**config.mk**
```make
export PLATFORM = asap7
export DESIGN_NAME = spi_master
export DESIGN_NICKNAME = d
export VERILOG_FILES = /design/src/rtl/spi_master.sv
export SDC_FILE = /design/constraint.sdc
export NUM_CORES = 1
export LEC_CHECK = 0
export ABC_AREA = 1
export ABC_CLOCK_PERIOD_IN_PS = 420
export BUFFER_PORTS_ARGS = -buffer_cell BUFx2_ASAP7_75t_R
export CAP_MARGIN = 20
export CORE_MARGIN = 1
export CORE_UTILIZATION = 32
export CORNER = WC
export CTS_CLUSTER_DIAMETER = 30
export DETAILED_ROUTE_END_ITERATION = 16
export PLACE_DENSITY = 0.52
export SLEW_MARGIN = 10
export SYNTH_ARGS = -nofsm -noshare
export SYNTH_HDL_FRONTEND = slang
export SYNTH_SLANG_ARGS = --single-unit
```
**constraint.sdc**
```tcl
# times in ps, capacitances in fF
create_clock -name clk -period 420 [get_ports clk]
set_clock_uncertainty 5 [all_clocks]
set_input_delay 42 -clock clk [delete_from_list [all_inputs] [get_ports clk]]
set_output_delay 42 -clock clk [all_outputs]
set_load 2 [all_outputs]
```
**src/rtl/spi_master.sv**
```systemverilog
// Single-byte SPI master: MOSI sent LSB-first, MISO received MSB-first, all four CPOL/CPHA modes.
// Define SPI_MASTER_LOOPBACK_EN to add an internal loopback (CS held high, MOSI fed to the sampler).
module spi_master #(
  parameter int unsigned CLK_DIV = 2,
  parameter int unsigned DATA_W  = 8
) (
  input  logic              clk,
  input  logic              reset,
  input  logic [1:0]        MODE,
  input  logic              start,
  input  logic [DATA_W-1:0] tx_data,
`ifdef SPI_MASTER_LOOPBACK_EN
  input  logic              loopback,
`endif
  output logic              busy,
  output logic              done,
  output logic [DATA_W-1:0] rx_data,
  output logic              sclk,
  output logic              MOSI,
  input  logic              MISO,
  output logic              CS
);
  localparam int unsigned   DIV      = (CLK_DIV == 0) ? 1 : CLK_DIV;
  localparam logic [7:0]    DIV_LAST = 8'(DIV - 1);
  localparam int unsigned   BW       = $clog2(DATA_W);
  localparam logic [BW-1:0] BIT_LAST = BW'(DATA_W - 1);

  typedef enum logic [1:0] {IDLE, LEAD, SHIFT, TRAIL} state_e;

  state_e              state_q, state_d;
  logic [7:0]          cnt_q, cnt_d;
  logic [BW-1:0]       bit_q, bit_d, bit_nxt;
  logic                trail_q, trail_d;
  logic                fin_q, fin_d;
  logic                cpha_q, cpha_d;
  logic [DATA_W-1:0]   tx_q, tx_d;
  logic [DATA_W-1:0]   rx_shift_q, rx_shift_d;
  logic [DATA_W-1:0]   rx_data_q, rx_data_d;
  logic                sclk_q, sclk_d;
  logic                mosi_q, mosi_d;
  logic                cs_q, cs_d;
  logic                busy_q, busy_d;
  logic                done_q, done_d;
  logic                half_end, sample, lb_start;

  assign half_end = (cnt_q == DIV_LAST);
  assign bit_nxt  = bit_q + BW'(1);

`ifdef SPI_MASTER_LOOPBACK_EN
  logic lb_q;
  always_ff @(posedge clk or posedge reset) begin
    if (reset)                        lb_q <= 1'b0;
    else if (state_q == IDLE && start) lb_q <= loopback;
  end
  assign lb_start = loopback;
  assign sample   = lb_q ? mosi_q : MISO;
`else
  assign lb_start = 1'b0;
  assign sample   = MISO;
`endif

  always_ff @(posedge clk or posedge reset) begin
    if (reset) begin
      state_q    <= IDLE;
      cnt_q      <= '0;
      bit_q      <= '0;
      trail_q    <= 1'b0;
      fin_q      <= 1'b0;
      cpha_q     <= 1'b0;
      tx_q       <= '0;
      rx_shift_q <= '0;
      rx_data_q  <= '0;
      sclk_q     <= 1'b0;
      mosi_q     <= 1'b0;
      cs_q       <= 1'b1;
      busy_q     <= 1'b0;
      done_q     <= 1'b0;
    end else begin
      state_q    <= state_d;
      cnt_q      <= cnt_d;
      bit_q      <= bit_d;
      trail_q    <= trail_d;
      fin_q      <= fin_d;
      cpha_q     <= cpha_d;
      tx_q       <= tx_d;
      rx_shift_q <= rx_shift_d;
      rx_data_q  <= rx_data_d;
      sclk_q     <= sclk_d;
      mosi_q     <= mosi_d;
      cs_q       <= cs_d;
      busy_q     <= busy_d;
      done_q     <= done_d;
    end
  end

  always_comb begin
    state_d    = state_q;
    cnt_d      = cnt_q;
    bit_d      = bit_q;
    trail_d    = trail_q;
    fin_d      = fin_q;
    cpha_d     = cpha_q;
    tx_d       = tx_q;
    rx_shift_d = rx_shift_q;
    rx_data_d  = rx_data_q;
    sclk_d     = sclk_q;
    mosi_d     = mosi_q;
    cs_d       = cs_q;
    busy_d     = busy_q;
    done_d     = 1'b0;
    case (state_q)
      IDLE: begin
        sclk_d = MODE[1];
        mosi_d = 1'b0;
        cs_d   = 1'b1;
        busy_d = 1'b0;
        if (start) begin
          state_d    = LEAD;
          cpha_d     = MODE[0];
          tx_d       = tx_data;
          rx_shift_d = '0;
          cnt_d      = '0;
          bit_d      = '0;
          trail_d    = 1'b0;
          fin_d      = 1'b0;
          busy_d     = 1'b1;
          cs_d       = lb_start;
          mosi_d     = MODE[0] ? 1'b0 : tx_data[0];
        end
      end
      // LEAD's last cycle produces edge 1, so LEAD and SHIFT share the edge logic;
      // trail_q tells whether the next edge is a trailing one.
      LEAD, SHIFT: begin
        cnt_d = half_end ? '0 : cnt_q + 8'd1;
        if (half_end) begin
          if (fin_q) begin
            state_d = TRAIL;
          end else begin
            state_d = SHIFT;
            sclk_d  = ~sclk_q;
            trail_d = ~trail_q;
            if (!trail_q) begin
              if (cpha_q) mosi_d = tx_q[bit_q];
              else        rx_shift_d = {rx_shift_q[DATA_W-2:0], sample};
            end else begin
              if (cpha_q)                  rx_shift_d = {rx_shift_q[DATA_W-2:0], sample};
              else if (bit_q != BIT_LAST)  mosi_d = tx_q[bit_nxt];
              if (bit_q == BIT_LAST) fin_d = 1'b1;
              else                   bit_d = bit_nxt;
            end
          end
        end
      end
      TRAIL: begin
        cnt_d = half_end ? '0 : cnt_q + 8'd1;
        if (half_end) begin
          state_d   = IDLE;
          cs_d      = 1'b1;
          rx_data_d = rx_shift_q;
          done_d    = 1'b1;
          busy_d    = 1'b0;
          mosi_d    = 1'b0;
        end
      end
      default: state_d = IDLE;
    endcase
  end

  assign busy    = busy_q;
  assign done    = done_q;
  assign rx_data = rx_data_q;
  assign sclk    = sclk_q;
  assign MOSI    = mosi_q;
  assign CS      = cs_q;
endmodule

```
==> summary.md, run 1 <==
| Metric | Value |
|---|---|
| M3 wire len | 280 um |
| GRT Util Overall | 4.98% |
| Proportion of power drawn by flip-flops and latches | 48.0% |
| Bufs on Longest Clock Path | 2 |
| Die H | 12.8 um |
| M4 Wirelength | 32 um |
| RePlAce Congestion | 0.513 |
| Required @ worst endpoint | 474 ps |
| P&R area growth vs syn | 25.0% |
| RSZ-0062 raised after global routing | true |
| Internal | 95.6 uW |
| Yosys cell types | 32 |
| CTS tree | done |
| Vias per cell | 5.32 |
| Starting Density | 33.1% |
| Width of the die | 12.8 um |
| WL per Instance | 1.35 um |
| # IOs | 27 |
| Peak supply drop | 0.00110 V |
| Clock insertion delay at the later pin of the skew report | 84 ps |
| Status | finished clean |
| Rows | 39 |
| DP Area | 44.2 um^2 |
| Largest net degree at the start of global routing | 30 |
| CP Capture Type | flop |
| Crit-path cells | NAND2x2 > BUFx2 > AOI211x1 > BUFx3 > NOR2x1 > AO21x1 |
| Most common cell after layout, fill and taps aside | BUFx2 |
| Count of final setup violators | 0 |
| Sequential area share after synthesis | 45.5% |
| WL M2 | 287 um |
| Clock sink total | 45 |
| Layout cell share with drive strength beyond 1 | 27.3% |
| Post-DP HPWL | 471 um |
| Input/output buffers | 26 |
| Synth Area per Inst | 0.139 um^2 |
| # diodes | 0 |
| Pre-CTS setup slack | 13.4 ps |
| WP data arrival | 460 ps |
| Ys Warns | 1 |
| H-tree depth | 2 |
| First-iteration detailed-routing DRC count | 72 |
| Synthesized instance count | 270 |
| Gate power share | 12.0% |
| Clk pin slew, worst setup/hold paths | 44 ps |
| Post-Route WL | 614 um |
| Yosys reg bits | 45 |
| Clock Root Buffer | BUFx4 |
| Sw Pwr | 48.9 uW |
| Commonest non-fill, non-tap cells in the layout | 57 x BUFx2, 45 x DFFASRHQNx1, 45 x TIEHIx1 |
| ANT nets after route | 0 |
| Highest routed layer | M5 |
| Total CTS buffers | 5 |
| Setup CP Type | reg2reg |
| Core ar. | 113 um^2 |
| Hold crit path type | in2reg |
| Leak | 0.504 uW |
| Tcrit/Tclk final | 96.7% |
| 1st-pass router iterations | 3 |
| Mapped Area | 37.5 um^2 |
| Clock Power Share | 40.0% |
| Hold slack final | 5.00 ps |
| Cell Pwr Density | 3100 mW/mm^2 |
| GRT Residual Overflow | 0 |
| Hold Vio Cnt, Final | 0 |
| Max Cap Viol | 0 |
| Vias in the first global route | 2432 |
| Worst Setup Start Kind | flop |
| Pwr Total | 145 uW |
| Tmin final | 406 ps |
| First-pass GRT wire length | 1090 um |
| Final Instance Area | 46.8 um^2 |
| Slowest cell delay on critical path | 135 ps |
| Switching Share | 33.7% |
| Post-route DRC | 0 |
| DIE AREA | 164 um^2 |
| Max-slew violation count | 0 |
| Fmax | 2460 MHz |
| Slack of the critical path | 13.9 ps |
| Crit path max fanout | 5 |
| Routed via count | 2420 |
| Worst-Margin Slew | 203 ps |
| Slowest stage cell, crit path | DFFASRHQNx1 |
| Nets | 390 |
| Rel. slew slack | 36.6% |
per-stage QoR:
step | utilization, % | std cells | TNS (ps)
global route | 41.4 | 455 | -6.25
finish | 41.4 | 455 | 0
CTS | 41.2 | 453 | 0
global placement | 39.1 | 426 | 0
floorplan | - | 314 | 0
detailed placement | 39.1 | 426 | 0
critical path, delay by kind of cell, from the launching register on:
kind	cells	cell delay (ps)
flip-flops	1	135
buffers and inverters	2	93
AO/OA/AOI/OAI	2	83
AND/OR/NAND/NOR	2	63
cell families (layout without fill, tap and decap cells):
kind of cell	count (synthesis)	count (layout)	synth area share [%]
flops	45	45	45.5
buf+inv	57	120	8.02
other cells	1	45	0.117
compound gates	78	78	22.6
xor+xnor	3	3	1.28
simple gates	86	86	22.5
path summary, 6_finish.rpt:
path                               start       endpoint  slack [ps]  cells after the start
max                           state_q[0]        trail_q          14                      6
min in group asynchronous          reset           done          18                      3
max reg2reg                   state_q[0]        trail_q          14                      6
min                              MODE[0]         cpha_q           5                      3
max in group asynchronous          reset       cnt_q[2]         262                      4
min reg2reg                rx_shift_q[0]  rx_shift_q[1]          71                      1
state kept, by name (all words and copies together) (netlist names):
register and count:
sclk 1, cpha_q 1, state_q 2, rx_data 8, rx_shift_q 8, cnt_q 8, trail_q 1, MOSI 1
bit_q 3, busy 1, done 1, tx_q 8, CS 1, fin_q 1
synthesized netlist by cell type:
cell type    count  area [um^2]
OA211x2          1        0.117
XOR2x2           2        0.321
AO21x2           1        0.102
AO32x1           1        0.117
BUFx3            2        0.175
OAI22x1          3        0.437
INVx2            5        0.292
AND4x1           1        0.102
AOI22x1          1        0.146
NOR2x1          40         3.50
OAI21x1         29         3.38
NAND3x1          3        0.481
AOI21x1          8        0.933
AND2x2           5        0.437
AOI211x1         1        0.175
AND2x4           2        0.292
DFFASRHQNx1     45         17.1
NAND2x1         23         2.01
AO21x1          28         2.45
OR3x1            1       0.0875
NOR2x2           4        0.583
OA21x2           3        0.306
NOR3x1           1        0.160
TIEHIx1          1       0.0437
OA22x2           2        0.292
BUFx2            5        0.365
INVx8            1        0.146
NAND2x2          4        0.583
AND3x1           2        0.175
BUFx6f           1        0.146
INVx1           43         1.88
XNOR2x2          1        0.160
cell type report:
class / instances / area (um^2)
clock buffers: 5 / 0.510
clock inverters: 3 / 0.510
fillers: 579 / 66.4
inverters: 49 / 2.33
multi-input cells: 167 / 17.4
flip-flops and latches: 45 / 17.1
well taps: 78 / 2.27
tie cells: 45 / 1.97
repair buffers: 63 / 4.80
power by group through the flow:
stage	clock network, uW	logic [uW]	registers [uW]
after floorplan	0	11.4	71.8
after global placement	0	15.1	71.8
after detailed placement	0	15.2	71.8
after CTS	59.9	17.5	69.6
after global routing	61.9	18.8	69.7
final	58.1	17.4	69.6
metal layers:
layer  up-vias  track usage [%]
M1        1015                -
M2        1333             12.1
M3          57             9.36
M4          15             1.70
M5           0             1.25
M6           0                0
M7           -                0
what timing repair did:
item / 4_1_cts / 5_1_grt
gates resized for setup: 0 / 1
hold endpoints to repair: 33 / 0
endpoints found under the setup margin: 0 / 12
setup buffers: 0 / 2
hold buffers: 19 / 0
Note: power is estimated with default switching activity, not from simulation.
==> inputs of run 2 (changes only) <==
--- a/config.mk
+++ b/config.mk
@@ -6,12 +6,13 @@
 export NUM_CORES = 1
 export LEC_CHECK = 0
 export ABC_AREA = 1
-export ABC_CLOCK_PERIOD_IN_PS = 420
+export ABC_CLOCK_PERIOD_IN_PS = 410
 export BUFFER_PORTS_ARGS = -buffer_cell BUFx2_ASAP7_75t_R
 export CAP_MARGIN = 20
 export CORE_MARGIN = 1
 export CORE_UTILIZATION = 32
 export CORNER = WC
+export CTS_BUF_LIST = BUFx8_ASAP7_75t_R
 export CTS_CLUSTER_DIAMETER = 30
 export DETAILED_ROUTE_END_ITERATION = 16
 export PLACE_DENSITY = 0.52
==> constraint.sdc (replaced) <==
# times in ps, capacitances in fF
create_clock -name clk -period 410 [get_ports clk]
set_clock_uncertainty 5 [all_clocks]
set_input_delay 41 -clock clk [delete_from_list [all_inputs] [get_ports clk]]
set_output_delay 41 -clock clk [all_outputs]
set_load 2 [all_outputs]
==> run 2 against run 1 <==
- maximum frequency is 2.8% higher
- sequential share of layout area increased by 0.16 points
- non-clock buffer count shrank 4
- core utilization decreased by 0.18 points
- setup slack gained 0.90 ps
- sequential power is 3.2% higher
- final area fell by 0.44%
- sequential cell count stayed put
- clock power rose by 24%
- critical path depth grew 1
- critical path type unchanged
- critical endpoint is now sclk
==> summary.md, run 2 (synthesized netlist as in run 1, its figures left out) <==
| Metric | Value |
|---|---|
| Cell mode on critical path | AO21x1 |
| Slowest cell delay on critical path | 89 ps (was 135 ps) |
| Max Cap Viol | 0 (unchanged) |
| Reg2reg end | sclk (was trail_q) |
| Reg2Reg Setup Slack | 15 ps (was 14 ps) |
| Hold slack final | 1.75 ps (was 5.00 ps) |
| Crit-path cells | BUFx3 > XNOR2x2 > BUFx2 > NOR2x1 > AO21x1 > AND3x1 > AO21x1 (was NAND2x2 > BUFx2 > AOI211x1 > BUFx3 > NOR2x1 > AO21x1) |
| Routed via count | 2433 (was 2420) |
| Setup CP Type | reg2reg (unchanged) |
| CTS tree | done (unchanged) |
| Commonest non-fill, non-tap cells in the layout | 51 x BUFx2, 45 x DFFASRHQNx1, 45 x TIEHIx1 (was 57 x BUFx2, 45 x DFFASRHQNx1, 45 x TIEHIx1) |
| RSZ-0062 raised after global routing | false (was true) |
| Max-slew violation count | 0 (unchanged) |
| WL M2 | 282 um (was 287 um) |
| CP Capture Type | flop (unchanged) |
| Post-route DRC | 0 (unchanged) |
| Setup TNS | 0 ps (unchanged) |
| First-iteration detailed-routing DRC count | 45 (was 72) |
| Post-Route WL | 622 um (was 614 um) |
| Input/output buffers | 26 (unchanged) |
| Total CTS buffers | 5 (unchanged) |
| DIE AREA | 164 um^2 (unchanged) |
| R2r startpoint | state_q[1] (was state_q[0]) |
| Largest net degree at the start of global routing | 23 (was 30) |
| Bufs on Longest Clock Path | 2 (unchanged) |
| RePlAce Congestion | 0.526 (was 0.513) |
| Status | finished clean (unchanged) |
| CP startpoint | state_q[1] (was state_q[0]) |
| Vias in the first global route | 2357 (was 2432) |
| Clock Root Buffer | BUFx8 (was BUFx4) |
| # IOs | 27 (unchanged) |
| WP data arrival | 431 ps (was 460 ps) |
| Highest routed layer | M5 (unchanged) |
| Capture point of the critical path | sclk (was trail_q) |
| WL per Instance | 1.38 um (was 1.35 um) |
| GRT Util Overall | 4.96% (was 4.98%) |
| Rel. slew slack | 51.1% (was 36.6%) |
| Crit path max fanout | 6 (was 5) |
| First-pass GRT wire length | 1070 um (was 1090 um) |
| Fmax | 2530 MHz (was 2460 MHz) |
| Required @ worst endpoint | 446 ps (was 474 ps) |
| Fin util | 41.2% (was 41.4%) |
| Slowest stage cell, crit path | DFFASRHQNx1 (unchanged) |
| Cell Pwr Density | 3440 mW/mm^2 (was 3100 mW/mm^2) |
| Worst Setup Start Kind | flop (unchanged) |
| Clk pin slew, worst setup/hold paths | 27 ps (was 44 ps) |
| H-tree depth | 2 (unchanged) |
| Sequential cell area | 17.1 um^2 (unchanged) |
| 1st-pass router iterations | 3 (unchanged) |
| Layout cell share with drive strength beyond 1 | 26.5% (was 27.3%) |
| Multi-input gate area | 17.4 um^2 (unchanged) |
| Hold Vio Cnt, Final | 0 (unchanged) |
| Filler cells | 612 (was 579) |
| FF-to-FF path depth | 7 (was 6) |
| Peak supply drop | 0.00176 V (was 0.00110 V) |
| Starting Density | 33.1% (unchanged) |
| Clock insertion delay at the later pin of the skew report | 69 ps (was 84 ps) |
| GRT Residual Overflow | 0 (unchanged) |
| Worst-Margin Slew | 157 ps (was 203 ps) |
| Hold crit path type | in2async (was in2reg) |
| Clock sink total | 45 (unchanged) |
| Die H | 12.8 um (unchanged) |
| Count of final setup violators | 0 (unchanged) |
| Width of the die | 12.8 um (unchanged) |
| M3 wire len | 295 um (was 280 um) |
| Tcrit/Tclk final | 96.4% (was 96.7%) |
| Tmin final | 395 ps (was 406 ps) |
| M4 Wirelength | 34 um (was 32 um) |
| Post-DP HPWL | 490 um (was 471 um) |
| Most common cell after layout, fill and taps aside | BUFx2 (unchanged) |
| Leak | 0.514 uW (was 0.504 uW) |
| P&R area growth vs syn | 24.4% (was 25.0%) |
| ANT nets after route | 0 (unchanged) |
| # diodes | 0 (unchanged) |
| Rows | 39 (unchanged) |
| Core ar. | 113 um^2 (unchanged) |
| Vias per cell | 5.39 (was 5.32) |
| Nets | 386 (was 390) |
-- run 2: cell types whose count changed in the layout (fill, tap and decap cells not counted), moves of 3 or more --
cell   before  now
BUFx2      57   51
BUFx4       5    0
BUFx8       0    5
BUFx3       4    7
-- run 2: worst min-delay path by stage --
stage	to	slack, ps	cells after the start
5_1_grt	rx_shift_q[4]	5	2
3_3_place_gp	tx_q[5]	72	2
4_1_cts	rx_shift_q[4]	5	2
6_report	rx_shift_q[4]	2	2
3_5_place_dp	tx_q[1]	73	2
2_1_floorplan	rx_shift_q[0]	40	2
-- run 2: power by group --
part | internal (uW) | total, uW | switching, uW
logic | 6.35 | 16.6 | 9.85
registers | 69.9 | 71.8 | 1.82
clock network | 35.5 | 72.0 | 36.4
total | 112 | 160 | 48.1
-- run 2: metal layers --
metal  GRT usage (%)  up-vias
M3              9.66       60
M6                 0        0
M2              11.7     1354
M5              1.08        0
M7                 0        -
M4              1.80       12
M1                 -     1007
-- run 2: layout make-up --
| type | instances | area share, % |
|---|---|---|
| multi-input combinational | 167 | 37.2 |
| tap | 78 | 4.88 |
| inverter | 49 | 5.01 |
| sequential | 45 | 36.6 |
| clock buffer | 5 | 1.88 |
| timing repair buffer | 59 | 9.61 |
| tie | 45 | 4.22 |
| clock inverter | 3 | 0.563 |
-- run 2: metrics by stage --
step | setup WS (ps) | cell area (um^2) | total power [uW] | cells
2_1_floorplan | 3.57 | 39.4 | 85.2 | 314
3_3_place_gp | -8.37 | 44.2 | 89.1 | 427
5_1_grt | 0.679 | 46.6 | 166 | 451
3_5_place_dp | -8.61 | 44.2 | 89.1 | 427
6_report | 14.8 | 46.6 | 160 | 451
4_1_cts | 14.9 | 46.4 | 162 | 449
-- run 2: timing repair --
action / in CTS / in global routing
resized for setup: 0 / 2
endpoints found under the setup margin: 12 / 11
setup buffers: 5 / 2
endpoints found under the hold margin: 9 / 0
hold buffers: 9 / 0
pin swaps: 0 / 1
-- run 2: worst max-delay path: cells and delay by family (launching register included) --
family | cells | cell delay, ps
AND/OR/NAND/NOR | 2 | 54
buffers and inverters | 2 | 92
AO/OA/AOI/OAI | 2 | 49
XOR/XNOR | 1 | 77
flip-flops | 1 | 89
